**src/rtl/fix_session_acceptor.sv**
```systemverilog
// rtl/fix_session_acceptor.sv - FIX acceptor session layer; FIX_SEQ_GAP_RESEND_EN selects ResendRequest on a gap (else gap forces logout)
module fix_session_acceptor #(
    parameter int unsigned HB_CYCLES = 32'd10000000,
    parameter int unsigned SEQ_W     = 32
) (
    input  logic             clk,
    input  logic             rst,
    input  logic             accept_en,
    input  logic             rx_valid,
    input  logic [7:0]       rx_msg_type,
    input  logic [SEQ_W-1:0] rx_seq_num,
    input  logic             rx_poss_dup,
    input  logic             tx_ready,
    output logic             tx_valid,
    output logic [7:0]       tx_msg_type,
    output logic [SEQ_W-1:0] tx_ref_seq,
    output logic [SEQ_W-1:0] tx_seq_num,
    output logic             session_active,
    output logic             session_error,
    output logic             fifo_overflow
);

    localparam logic [7:0] T_HB    = 8'h30; // '0' Heartbeat
    localparam logic [7:0] T_TR    = 8'h31; // '1' TestRequest
    localparam logic [7:0] T_RR    = 8'h32; // '2' ResendRequest
    localparam logic [7:0] T_REJ   = 8'h33; // '3' Reject
    localparam logic [7:0] T_SR    = 8'h34; // '4' SequenceReset
    localparam logic [7:0] T_LO    = 8'h35; // '5' Logout
    localparam logic [7:0] T_ER    = 8'h38; // '8' ExecutionReport
    localparam logic [7:0] T_LOGON = 8'h41; // 'A'
    localparam logic [7:0] T_NOS   = 8'h44; // 'D'
    localparam logic [7:0] T_OCR   = 8'h46; // 'F'
    localparam logic [7:0] T_OCRR  = 8'h47; // 'G'

    localparam logic [31:0]      HB_TERM = HB_CYCLES;
    localparam logic [SEQ_W-1:0] SEQ_ONE = {{(SEQ_W-1){1'b0}}, 1'b1};
    localparam logic [SEQ_W-1:0] SEQ_TWO = SEQ_ONE + SEQ_ONE;
    localparam logic [SEQ_W-1:0] SEQ_MAX = '1;

    typedef enum logic [1:0] {
        S_IDLE,
        S_ACTIVE,
        S_TEST_PENDING,
        S_LOGOUT_WAIT
    } state_t;

    state_t           state;
    state_t           next_state;
    state_t           rx_state;
    logic [7:0]       q_type [4];
    logic [SEQ_W-1:0] q_ref  [4];
    logic [1:0]       wr_ptr;
    logic [1:0]       rd_ptr;
    logic [2:0]       count;
    logic [SEQ_W-1:0] exp_seq;
    logic [SEQ_W-1:0] out_seq;
    logic [31:0]      tx_idle;
    logic [31:0]      rx_idle;
    logic             err_q;
    logic             ovf_q;

    logic             rx_enq;
    logic [7:0]       rx_type;
    logic [SEQ_W-1:0] rx_ref;
    logic             rx_adv;
    logic             rx_logon;
    logic             rx_fire;
    logic             tx_fire;
    logic             enq;
    logic             enq_ok;
    logic             deq;
    logic             flush;
    logic [7:0]       enq_type;
    logic [SEQ_W-1:0] enq_ref;

    assign tx_valid       = (count != 3'd0);
    assign tx_msg_type    = tx_valid ? q_type[rd_ptr] : 8'h00;
    assign tx_ref_seq     = tx_valid ? q_ref[rd_ptr] : '0;
    assign tx_seq_num     = out_seq;
    assign session_active = (state == S_ACTIVE) || (state == S_TEST_PENDING);
    assign session_error  = err_q;
    assign fifo_overflow  = ovf_q;

    // Decode the inbound message into the reply it earns and the state it leads to
    always_comb begin
        rx_enq   = 1'b0;
        rx_type  = 8'h00;
        rx_ref   = '0;
        rx_adv   = 1'b0;
        rx_logon = 1'b0;
        rx_state = state;
        if (rx_valid) begin
            case (state)
                S_IDLE: begin
                    if (rx_msg_type == T_LOGON) begin
                        rx_enq = 1'b1;
                        if (accept_en && rx_seq_num == SEQ_ONE) begin
                            rx_type  = T_LOGON;
                            rx_logon = 1'b1;
                            rx_state = S_ACTIVE;
                        end else begin
                            rx_type = T_LO;
                        end
                    end
                end
                S_ACTIVE, S_TEST_PENDING: begin
                    rx_state = S_ACTIVE;
                    if (rx_seq_num == exp_seq) begin
                        rx_adv = 1'b1;
                        case (rx_msg_type)
                            T_HB: ;
                            T_TR: begin
                                rx_enq  = 1'b1;
                                rx_type = T_HB;
                            end
                            T_RR: begin
                                rx_enq  = 1'b1;
                                rx_type = T_SR;
                                rx_ref  = out_seq;
                            end
                            T_LO: begin
                                rx_enq   = 1'b1;
                                rx_type  = T_LO;
                                rx_state = S_IDLE;
                            end
                            T_NOS, T_OCR, T_OCRR: begin
                                rx_enq  = 1'b1;
                                rx_type = T_ER;
                                rx_ref  = rx_seq_num;
                            end
                            default: begin
                                rx_enq  = 1'b1;
                                rx_type = T_REJ;
                                rx_ref  = rx_seq_num;
                            end
                        endcase
                    end else if (rx_seq_num > exp_seq) begin
`ifdef FIX_SEQ_GAP_RESEND_EN
                        rx_enq  = 1'b1;
                        rx_type = T_RR;
                        rx_ref  = exp_seq;
`else
                        rx_enq   = 1'b1;
                        rx_type  = T_LO;
                        rx_state = S_LOGOUT_WAIT;
`endif
                    end else if (!rx_poss_dup) begin
                        rx_enq   = 1'b1;
                        rx_type  = T_LO;
                        rx_state = S_LOGOUT_WAIT;
                    end
                end
                S_LOGOUT_WAIT: begin
                    if (rx_msg_type == T_LO) rx_state = S_IDLE;
                end
                default: ;
            endcase
        end
    end

    // Arbitrate rx reply, liveness probe and heartbeat into one enqueue; pick next state
    always_comb begin
        rx_fire  = !rx_valid && (state != S_IDLE) && (rx_idle == HB_TERM);
        tx_fire  = (state == S_ACTIVE) && (tx_idle == HB_TERM) && !rx_enq && !rx_fire;
        deq      = tx_valid && tx_ready;
        flush    = rx_fire && (state == S_TEST_PENDING);
        enq      = 1'b0;
        enq_type = 8'h00;
        enq_ref  = '0;
        if (rx_enq) begin
            enq      = 1'b1;
            enq_type = rx_type;
            enq_ref  = rx_ref;
        end else if (rx_fire && state == S_ACTIVE) begin
            enq      = 1'b1;
            enq_type = T_TR;
        end else if (tx_fire) begin
            enq      = 1'b1;
            enq_type = T_HB;
        end
        enq_ok     = enq && ((count != 3'd4) || deq);
        next_state = state;
        if (rx_valid) begin
            next_state = rx_state;
        end else if (rx_fire) begin
            next_state = (state == S_ACTIVE) ? S_TEST_PENDING : S_IDLE;
        end
    end

    // Session state, reply FIFO, sequence counters and idle timers
    always_ff @(posedge clk) begin
        if (rst) begin
            state   <= S_IDLE;
            wr_ptr  <= 2'd0;
            rd_ptr  <= 2'd0;
            count   <= 3'd0;
            exp_seq <= SEQ_ONE;
            out_seq <= SEQ_ONE;
            tx_idle <= 32'd0;
            rx_idle <= 32'd0;
            err_q   <= 1'b0;
            ovf_q   <= 1'b0;
        end else begin
            state <= next_state;
            err_q <= 1'b0;

            if (flush) begin
                wr_ptr <= 2'd0;
                rd_ptr <= 2'd0;
                count  <= 3'd0;
                err_q  <= 1'b1;
            end else begin
                if (enq_ok) begin
                    q_type[wr_ptr] <= enq_type;
                    q_ref[wr_ptr]  <= enq_ref;
                    wr_ptr         <= wr_ptr + 2'd1;
                end
                if (deq) rd_ptr <= rd_ptr + 2'd1;
                if (enq_ok && !deq) count <= count + 3'd1;
                else if (!enq_ok && deq) count <= count - 3'd1;
                if (enq && !enq_ok) begin
                    ovf_q <= 1'b1;
                    err_q <= 1'b1;
                end
            end

            if (rx_logon) exp_seq <= SEQ_TWO;
            else if (rx_adv) exp_seq <= (exp_seq == SEQ_MAX) ? SEQ_ONE : exp_seq + SEQ_ONE;

            if (rx_logon) out_seq <= SEQ_ONE;
            else if (deq) out_seq <= (out_seq == SEQ_MAX) ? SEQ_ONE : out_seq + SEQ_ONE;

            if (next_state == S_IDLE || rx_valid || rx_fire) rx_idle <= 32'd0;
            else if (rx_idle != HB_TERM) rx_idle <= rx_idle + 32'd1;

            if (next_state == S_IDLE || enq || deq) tx_idle <= 32'd0;
            else if (tx_idle != HB_TERM) tx_idle <= tx_idle + 32'd1;
        end
    end

endmodule
```
**config.mk**
```make
export PLATFORM = ihp-sg13g2
export DESIGN_NAME = fix_session_acceptor
export DESIGN_NICKNAME = d
export VERILOG_FILES = /design/src/rtl/fix_session_acceptor.sv
export SDC_FILE = /design/constraint.sdc
export NUM_CORES = 1
export LEC_CHECK = 0
export ABC_AREA = 1
export BUFFER_PORTS_ARGS = -buffer_cell sg13g2_buf_2
export CAP_MARGIN = 20
export CORE_UTILIZATION = 60
export DETAILED_ROUTE_END_ITERATION = 8
export PLACE_DENSITY = 0.91
export SYNTH_ARGS = -nofsm -noshare
export SYNTH_HDL_FRONTEND = slang
export SYNTH_SLANG_ARGS = --single-unit
```
**constraint.sdc**
```tcl
create_clock -name clk -period 2.3 [get_ports clk]
set_input_delay 0.345 -clock clk [delete_from_list [all_inputs] [get_ports clk]]
set_output_delay 0.345 -clock clk [all_outputs]
set_load 0.02 [all_outputs]
```
# After elaboration in Yosys (flattened, before gate mapping)
# Memories as Yosys holds them, arrays and structs flattened. A register that Yosys moved wholly into a read port is not among the register bits.
# Index checks and enable logic that the tools add are counted.
[totals]
out_inout_bits = 76
regBits = 139
word_cells = 143
mem_bits_rw = 160
input_bits = 46
mem_count = 2
[mem_list]
columns = ["memory", "depth", "width", "read_ports", "rd_clocked_by_memory_dff", "wr", "line", "text"]
rows = [
  ["q_ref", 4, 32, 1, 1, 1, "51", "logic [SEQ_W-1:0] q_ref [4];"],
  ["q_type", 4, 8, 1, 1, 1, "50", "logic [7:0] q_type [4];"],
]
[op_classes]
n_bitwise = 1
eq_ne = 20
add_sub_neg = 8
mux = 62
reduce_logical = 38
order_cmp = 1
[ops]
columns = ["operator", "count"]
rows = [
  ["32-bit two-way mux", 7],
  ["32-bit by 1-bit adder with 32-bit output (second input constant)", 4],
  ["32-bit by 24-bit equality test with 1-bit output (second input constant)", 2],
  ["32-bit equality test (second input constant)", 2],
  ["32-bit by 24-bit inequality test with 1-bit output (second input constant)", 2],
  ["32-bit one-hot mux with 2 select lines", 1],
  ["32-bit by 1-bit equality test with 1-bit output (second input constant)", 1],
  ["32-bit equality test", 1],
  ["8-bit by 6-bit equality test with 1-bit output (second input constant)", 4],
  ["8-bit by 7-bit equality test with 1-bit output (second input constant)", 4],
  ["32-bit greater-than comparator", 1],
  ["8-bit two-way mux", 4],
  ["2-bit two-way mux", 15],
  ["6-bit one-hot mux with 5 select lines", 1],
  ["6-bit two-way mux", 4],
  ["1-bit two-way mux", 23],
  ["8-bit one-hot mux with 2 select lines", 1],
  ["7-bit two-way mux", 2],
  ["1-bit logical AND", 13],
  ["2-bit OR reduction", 5],
  ["1-bit logical OR", 6],
  ["3-bit two-way mux", 2],
  ["2-bit one-hot mux with 3 select lines", 1],
  ["2-bit nonzero test", 3],
  ["13 further kinds", 21],
]

# Depth between registers and ports, before layout
# Gate-level depths: netlist of the first run.
[depth]
word_depth = 16
depth_mapped = 26

# Worst setup path before layout of the first run
# OpenSTA, ideal clock, no wires.
[synth_path]
kind = "input port to flip-flop"
startpoint = "input port rx_seq_num[31]"
endpoint = "register exp_seq[30]"
arrival_time_ps = 1918
required_time_ps = 2181
slack_ps = 263
cell_stages = 16
setup_ps = 119
cell_sequence = "nand2b_2 -> nand4_1 -> nor2b_2 -> nand2_2 -> nor2_2 -> nand3_1 -> buf_4 -> nor3_2 -> nand4_1 -> nor3_2 -> nand4_1 -> buf_4 -> nor3_2 -> nand2_2 -> nand2_2 -> nor2b_2"
[synth_via]
elab_chain_cells = 7
[synth_lines]
columns = ["item", "line", "text"]
rows = [
  ["from (decl)", "11", "input logic [SEQ_W-1:0] rx_seq_num,"],
  ["32-bit by 1-bit equality test with 1-bit output", "97", "if (accept_en && rx_seq_num == SEQ_ONE) begin"],
  ["1-bit logical AND", "97", ""],
  ["1-bit two-way mux", "97", ""],
  ["1-bit two-way mux", "95", "if (rx_msg_type == T_LOGON) begin"],
  ["1-bit two-way mux", "93", "case (state)"],
  ["1-bit two-way mux", "92", "if (rx_valid) begin"],
  ["2-bit OR reduction (no source line)", "-", ""],
  ["to (signal assigned)", "228", "else if (rx_adv) exp_seq <= (exp_seq == SEQ_MAX) ? SEQ_ONE : exp_seq + SEQ_ONE;"],
  ["to (decl)", "55", "logic [SEQ_W-1:0] exp_seq;"],
]
# Parallel ways exist; a longest one is shown, timed or not.
# A chain may end at the register's enable or synchronous reset.

# Final worst setup path of the first run
[layout_path]
startpoint = "register rx_idle[2]"
endpoint = "register rx_idle[26]"
[layout_via]
elab_chain_cells = 8
[layout_lines]
columns = ["item", "line", "text"]
rows = [
  ["from (decl)", "58", "logic [31:0] rx_idle;"],
  ["from (signal assigned)", "234", "else if (rx_idle != HB_TERM) rx_idle <= rx_idle + 32'd1;"],
  ["32-bit by 24-bit equality test with 1-bit output", "163", "rx_fire = !rx_valid && (state != S_IDLE) && (rx_idle == HB_TERM);"],
  ["1-bit logical AND", "163", ""],
  ["2-bit two-way mux", "185", "end else if (rx_fire) begin"],
  ["2-bit two-way mux", "183", "if (rx_valid) begin"],
  ["2-bit logical NOT", "233", "if (next_state == S_IDLE || rx_valid || rx_fire) rx_idle <= 32'd0;"],
  ["1-bit logical OR (2 in series)", "233", ""],
  ["2-bit OR reduction (no source line)", "-", ""],
]
# Parallel ways exist; a longest one is shown, timed or not.

==> results of run 1 <==
==> report_power, final <==
part | internal [mW] | switching, mW
Sequential | 7.07 | 0.0663
Clock | 2.84 | 1.50
Combinational | 0.509 | 1.12
==> state kept, by name, summed over array words and instances (netlist names), 2 cells and up, named ones only <==
register    flops
count           3
exp_seq        32
q_ref         128
q_type         24
rd_ptr          2
rx_idle        32
state           2
tx_idle        32
tx_seq_num     32
wr_ptr          2
==> final cells by class <==
cell class	instances	area share
sequential	293	0.416
multi-input combinational	1321	0.339
timing repair buffer	329	0.0839
tie	294	0.0617
clock buffer	50	0.0593
inverter	244	0.0402
==> per-layer routing <==
layer	routed length [um]	global-route usage	vias to the layer above
Metal5	101	0	-
Metal3	25300	0.185	823
Metal1	-	-	7498
Metal2	31800	0.326	6832
Metal4	5120	0.00762	8
==> cells by family after synthesis <==
group,count (synthesis),share of synthesized area
simple gates,933,0.282
compound gates,374,0.124
buf+inv,339,0.0762
flops,293,0.510
xor+xnor,14,0.00722
other cells,2,0.000516
==> repair_timing <==
item                                    in CTS  in global routing
endpoints found under the setup margin       4                 97
resized for setup                            1                 47
pin swaps                                    0                 25
setup buffers                                0                 35
hold buffers                                 0                  0
==> how the worst min path moves through the flow <==
stage / end / slack (ns) / depth (start not counted)
finish: state[0] / 0.25 / 2
global route: state[0] / 0.22 / 2
CTS: exp_seq[1] / 0.21 / 2
detailed placement: q_ref[0][23] / 0.28 / 2
global placement: tx_idle[0] / 0.26 / 1
floorplan: tx_idle[0] / 0.25 / 1
==> through the flow <==
stage,instance area (um^2),instances,hold slack (ns),worst slack (ns)
floorplan,30200,2247,0.251,0.263
global placement,32100,2444,0.262,0.0769
detailed placement,32100,2447,0.279,-0.135
CTS,34100,2497,0.213,0.0202
global route,34600,2531,0.216,-0.0736
finish,34600,2531,0.247,0.0450
==> critical path, stage by stage (launching register included) <==
cell,delay [ns]
dfrbpq_1,0.21
nor2b_2,0.15
nand2_2,0.09
nor2b_2,0.10
nand2_2,0.08
nor2_2,0.10
nand2_2,0.07
nor2b_2,0.10
nand2_2,0.09
nor2_2,0.09
nand2_2,0.07
nor2_2,0.08
nand2_2,0.08
nor3_2,0.14
nand2_1,0.09
inv_2,0.05
nand3_1,0.11
nor2_2,0.12
nand2_2,0.09
nor3_2,0.13
nor2_1,0.05
nor2_1,0.05
==> placed cells by master (no fill, tap or decap), drive strengths merged, types with 7 or more instances in the layout <==
cell and n:
buf 379, tiehi 293, dfrbpq 293, nand2 276
inv 244, nor2 238, o21ai 211, nor3 142
a21oi 123, nand2b 92, nand3 76, a22oi 37
nor2b 29, nand4 28, nor4 24, and2 11
xnor2 9, and3 8, nand3b 7
==> run summary, run 1 <==
status: complete, no violations
CTS clk-pin slew, worst paths: 0.03 ns
RD Place Congestion: 0.537
# fillers: 1894
Reg-to-Reg Start: rx_idle[2]
layout cell share with drive strength beyond 1: 0.134
Yosys cell types: 35
DR vias: 15161
relative slew slack: 0.854
tap cells: 0
Top FF cell, synth: dfrbpq_1
Fin. Hold Viols: 0
mean number of vias per cell: 5.99
Tightest Pin Transition: 0.366 ns
I/O Buffers: 120
Worst Path Max Fanout: 3
Sequential Area: 0.0144 mm^2
grt ovf: 0
I/O pin count: 122
CP startpoint kind: flip-flop
worst reg2reg path depth: 21
top cell type's share of synthesized area: 0.510
Final Setup Violations: 0
H-Tree Depth: 3
unrepaired setup endpoints after global routing: true
ANT nets after route: 0
core footprint: 0.0457 mm^2
CTS tree: done
R2R Setup Slk: 0.05 ns
CP startpoint: rx_idle[2]
min-delay src: rst
Max Fclk: 443 MHz
DRT Pass-1 Iters: 7
Wirelength per Cell: 24.6 um
most frequent cells after synthesis: dfrbpq_1 (293), nand2_1 (259), inv_1 (223), nor2_1 (220), o21ai_1 (211)
Leak Pwr: 922 nW
DRC: 0
GRT Util Overall: 0.126
Max Cap Viol: 0
synthesized area per cell: 14.4 um^2
number of global-route vias before repair: 14427
initial DRC count: 1317
clk sinks: 293
site row count: 56
n_diodes: 0
most numerous cell in the Yosys netlist: dfrbpq_1
first-pass GRT wire length: 95.4 mm
setup TNS: 0 ns
critical path class: flip-flop to flip-flop
Final period util: 0.980
post-synthesis sequential area ratio: 0.510
CTS Buf Count: 46
total power divided by cell area: 379 mW/mm^2
post-layout net count: 2575
CP endpoint kind: flip-flop
multi-input logic area: 0.0117 mm^2
max-fanout violation count: 0
YS warnings: 1
Die H: 252 um
Clock Tree Buf Depth: 3
flip-flop and latch count after synthesis: 293
largest cells by area after synthesis: dfrbpq_1 (51%), o21ai_1 (6.8%), nand2_1 (6.7%)
worst skew pair latency: 0.31 ns
chip width: 252 um
peak supply drop: 12100 uV
Final min period: 2.25 ns
area grow syn2layout: 22.9%
Mapped Cells: 1955
hpwl dp: 47.5 mm
Root Driver: buf_8
Util after Layout: 0.756
hold crit path type: primary input to flip-flop
die area: 0.0633 mm^2
Initial Util: 0.615
largest net degree at the start of global routing: 9
cell taking the most area after synthesis: dfrbpq_1
Worst EP required: 2.49 ns
Critical Path Sink: rx_idle[26]
DRT Wirelength: 62.3 mm
Syn Std Cell Area: 0.0281 mm^2
Final Max Tran Viols: 0
R2R Path End: rx_idle[26]
WP data arrival: 2.44 ns
antenna violations before repair: 0
Max Clock Skew: 0.0107 ns
Overall Power: 13.1 mW
No activity file was read; power rests on OpenSTA's default activity.
==> run 2: changes to the inputs <==
Settings changed: CORE_ASPECT_RATIO set to 0.8.
Clock period 2.3 ns to 2.5 ns, I/O delays scaled along.
==> run 2 against run 1 <==
Combinational power down 9.8%; critical path depth shrank 6; worst hold slack better by 0.015 ns; count of clock-buffer cells in the layout stayed put; worst setup slack improved by 0.14 ns; wire length shrank 1.6%; clock skew increased by 0.0017 ns; clock power is 8.1% lower; core utilization down 1.1 points; global-route usage decreased by 0.068 points; critical path type unchanged.
==> run summary, run 2 (synthesis gave the netlist of run 1 again) <==
n_diodes: 0
CP Depth: 15
Max Cap Viol: 0
Util after Layout: 0.745
hold crit path type: primary input to flip-flop
first-pass GRT wire length: 94.7 mm
placed inst area: 0.0319 mm^2
RD Place Congestion: 0.520
grt ovf: 0
antenna violations before repair: 0
Initial Util: 0.616
Worst Path Buf+Inv: 4
DRT Pass-1 Iters: 7
core footprint: 0.0456 mm^2
post-layout net count: 2518
max-fanout violation count: 0
WP data arrival: 2.47 ns
Clock Tree Buf Depth: 3
initial DRC count: 1228
Final Max Tran Viols: 0
routed wl Metal4: 4.63 mm
Root Driver: buf_8
Finished Cell Area: 0.0340 mm^2
DR vias: 14730
Final period util: 0.924
CTS Buf Count: 46
Worst Path Max Fanout: 8
peak supply drop: 5530 uV
setup TNS: 0 ns
mean number of vias per cell: 5.95
critical path class: flip-flop to flip-flop
CP startpoint kind: flip-flop
H-Tree Depth: 3
Leak Pwr: 942 nW
Tightest Pin Transition: 0.395 ns
biggest cell delay along the critical path: 0.20 ns
Max Clock Skew: 0.0124 ns
Final Setup Violations: 0
DRC: 0
pre-CTS setup slack: -0.0140 ns
Setup WS post-layout: 0.189 ns
Metal3 routed WL: 25.5 mm
I/O Buffers: 120
tap cells: 0
relative slew slack: 0.842
clk sinks: 293
Final min period: 2.31 ns
largest register by flop count: q_ref
WHS Path Cells: 2
site row count: 50
Hold-fix buffers, CTS: 0
die area: 0.0634 mm^2
Wirelength per Cell: 24.8 um
worst skew pair latency: 0.31 ns
chip width: 277 um
wl on Metal2: 31.1 mm
layout cell share with drive strength beyond 1: 0.116
Fin. Hold Viols: 0
max reg flops: 128
worst reg2reg path depth: 15
ANT nets after route: 0
Worst EP required: 2.66 ns
GRT Util Overall: 0.125
DRT Wirelength: 61.3 mm
total power divided by cell area: 354 mW/mm^2
Max Fclk: 433 MHz
status: complete, no violations
hpwl dp: 47.8 mm
number of global-route vias before repair: 14154
Die H: 229 um
area grow syn2layout: 20.8%
commonest non-fill, non-tap cells in the layout: dfrbpq_1 (293), tiehi (293), nand2_1 (259)
CP Cell Sequence: inv_1 > nand2_1 > nor3_1 > nand4_1 > buf_4 > nor3_1 > nand2_1 > nor2_1 > a21oi_1 > nand2_1 > and2_2 > nand3_1 > buf_1 > buf_1 > o21ai_1
CP most frequent cell: nand2_1
I/O pin count: 122
CTS clk-pin slew, worst paths: 0.03 ns
largest net degree at the start of global routing: 9
CTS tree: done
CP top delay family: simple AND/OR/NAND/NOR gates
CP endpoint kind: flip-flop
crit path max-delay cell type: buf_1
==> run 2: layout make-up <==
cell class / instances / area [um^2]
inverters: 244 / 1390
flip-flops and latches: 293 / 14400
tie cells: 294 / 2130
fillers: 1920 / 11700
repair buffers: 272 / 2390
clock buffers: 50 / 2050
multi-input cells: 1321 / 11700
==> run 2: routing by layer <==
metal / GRT usage / up-vias / share of wire
Metal5: 0 / - / 0.00082
Metal1: - / 7390 / -
Metal3: 0.187 / 722 / 0.42
Metal4: 0.00836 / 5 / 0.076
Metal2: 0.321 / 6613 / 0.51
==> run 2: what timing repair did <==
action,CTS,global route
setup buffers,0,2
resized for setup,0,6
endpoints found under the setup margin,0,142
==> run 2: final timing paths <==
| path | slack, ns | end | start |
|---|---|---|---|
| setup / recovery | 0.19 | q_ref[2][10] | rx_idle[14] |
| hold / removal | 0.26 | fifo_overflow | rst |
| setup reg to reg | 0.19 | q_ref[2][10] | rx_idle[14] |
| hold reg to reg | 0.28 | q_ref[1][14] | q_ref[1][14] |
==> run 2: per-stage QoR <==
stage               total power [mW]  instances  hold WS, ns
finish                          12.0       2474        0.263
global route                    12.3       2474        0.247
CTS                             12.0       2472        0.241
detailed placement              8.04       2422        0.281
global placement                7.98       2421        0.265
floorplan                       7.50       2247        0.251
==> run 2: power by group <==
group          total [mW]  internal, mW  switching, mW
clock network        3.99          2.61           1.38
registers            6.56          6.50         0.0616
logic                1.47         0.465           1.00
==> run 3: changes to the inputs <==
Clock period 2.5 ns to 2.19 ns, I/O delays scaled along.
==> run 3 against run 2 <==
Wire length is 7.6% higher; design area is 4.1% higher; clock power is 15% higher.
==> run summary, run 3 (synthesis gave the netlist of run 1 again) <==
status: complete, no violations
worst skew pair latency: 0.31 ns
relative slew slack: 0.817
Die H: 229 um
CTS clk-pin slew, worst paths: 0.03 ns
Max Clock Skew: 0.0129 ns
Final Max Tran Viols: 0
number of global-route vias before repair: 14537
hpwl dp: 47.8 mm
Max Fclk: 457 MHz
Wirelength per Cell: 25.4 um
unrepaired setup endpoints after global routing: true
most common cell after layout, fill and taps aside: tiehi
RD Place Congestion: 0.542
antenna violations before repair: 0
total power divided by cell area: 391 mW/mm^2
area grow syn2layout: 25.8%
min-delay src: rst
GRT Util Overall: 0.128
ANT nets after route: 0
Max Cap Viol: 0
Clock Tree Buf Depth: 3
crit path max-delay cell type: dfrbpq_1
Final min period: 2.19 ns
CTS tree: done
grt ovf: 0
largest net degree at the start of global routing: 9
CP startpoint: rx_idle[14]
Final Setup Violations: 0
DRT Pass-1 Iters: 5
H-Tree Depth: 3
CP Cell Sequence: inv_1 > nand2_1 > nor3_1 > nand4_1 > buf_4 > nor3_1 > nand2_1 > nor2_2 > a21oi_1 > nand2_2 > and2_2 > nand3_1 > buf_4 > buf_1 > buf_8 > buf_8 > o21ai_1
I/O Buffers: 120
Initial Util: 0.616
Root Driver: buf_8
Util after Layout: 0.775
first-pass GRT wire length: 97.1 mm
routed wl Metal4: 5.26 mm
largest register by flop count: q_ref
Leak Pwr: 889 nW
site row count: 50
post-layout net count: 2636
die area: 0.0634 mm^2
DRC: 0
n_diodes: 0
Worst Path Max Fanout: 7
critical path class: flip-flop to flip-flop
mean number of vias per cell: 6.05
commonest non-fill, non-tap cells in the layout: tiehi (293), dfrbpq_1 (280), nand2_1 (243)
Metal3 routed WL: 26.7 mm
setup TNS: 0 ns
hold crit path type: primary input to flip-flop
peak supply drop: 13400 uV
CTS Buf Count: 46
Reg-to-Reg Start: rx_idle[14]
WP data arrival: 2.35 ns
CP startpoint kind: flip-flop
layout cell share with drive strength beyond 1: 0.153
Final period util: 1.00
max-fanout violation count: 0
core footprint: 0.0456 mm^2
chip width: 277 um
Worst EP required: 2.36 ns
tap cells: 0
I/O pin count: 122
initial DRC count: 1355
Fin. Hold Viols: 0
Tightest Pin Transition: 0.459 ns
biggest cell delay along the critical path: 0.18 ns
Hold-fix buffers, CTS: 0
CP endpoint kind: flip-flop
DRT Wirelength: 65.9 mm
wl on Metal2: 34.0 mm
max reg flops: 128
DR vias: 15690
clk sinks: 293
==> run 3: routing by layer <==
layer	vias to the layer above	part of all wire	GRT usage
Metal5	-	0.00091	0
Metal4	11	0.080	0.00483
Metal3	839	0.40	0.190
Metal2	7224	0.52	0.334
Metal1	7616	-	-
==> run 3: final cells by class <==
cell class	count	area, um^2
Sequential cell	293	14400
Multi-Input combinational cell	1321	11900
Fill cell	1767	10300
Timing Repair Buffer	390	3530
Tie cell	294	2130
Clock buffer	50	2050
Inverter	244	1400
==> run 3: report_power, final <==
group | total [mW] | internal, mW | switching [mW]
registers | 7.49 | 7.42 | 0.0622
clock network | 4.58 | 2.98 | 1.60
logic | 1.77 | 0.576 | 1.20
==> run 3: worst paths after layout <==
kind,endpoint,slack (ns),depth (start not counted)
max,q_ref[1][2],0.0006,17
min,fifo_overflow,0.20,2
max reg2reg,q_ref[1][2],0.0006,17
min reg2reg,q_ref[0][5],0.29,2
==> run 3: per-stage QoR <==
stage | worst slack [ns] | total power [mW] | cell area (um^2) | hold WS, ns | cells
2_1_floorplan | 0.169 | 8.57 | 30200 | 0.251 | 2247
4_1_cts | 0.00474 | 13.8 | 34300 | 0.189 | 2510
6_report | 0.000644 | 13.8 | 35400 | 0.198 | 2592
3_5_place_dp | -0.174 | 9.22 | 32200 | 0.279 | 2456
5_1_grt | -0.190 | 14.2 | 35400 | 0.184 | 2592
3_3_place_gp | -0.0341 | 9.16 | 32200 | 0.262 | 2456
==> run 3: repair_timing <==
action,CTS,global route
resized for setup,2,110
setup endpoints to repair,32,227
setup buffers,4,83
pin swaps,3,43
==> run 3: critical path: cells and delay by family, from the launching register on <==
family / cells / cell delay [ns]
DFF: 1 / 0.18
AOI/OAI and AO/OA: 2 / 0.20
and+or+nand+nor: 9 / 1.10
buffers and inverters: 6 / 0.57
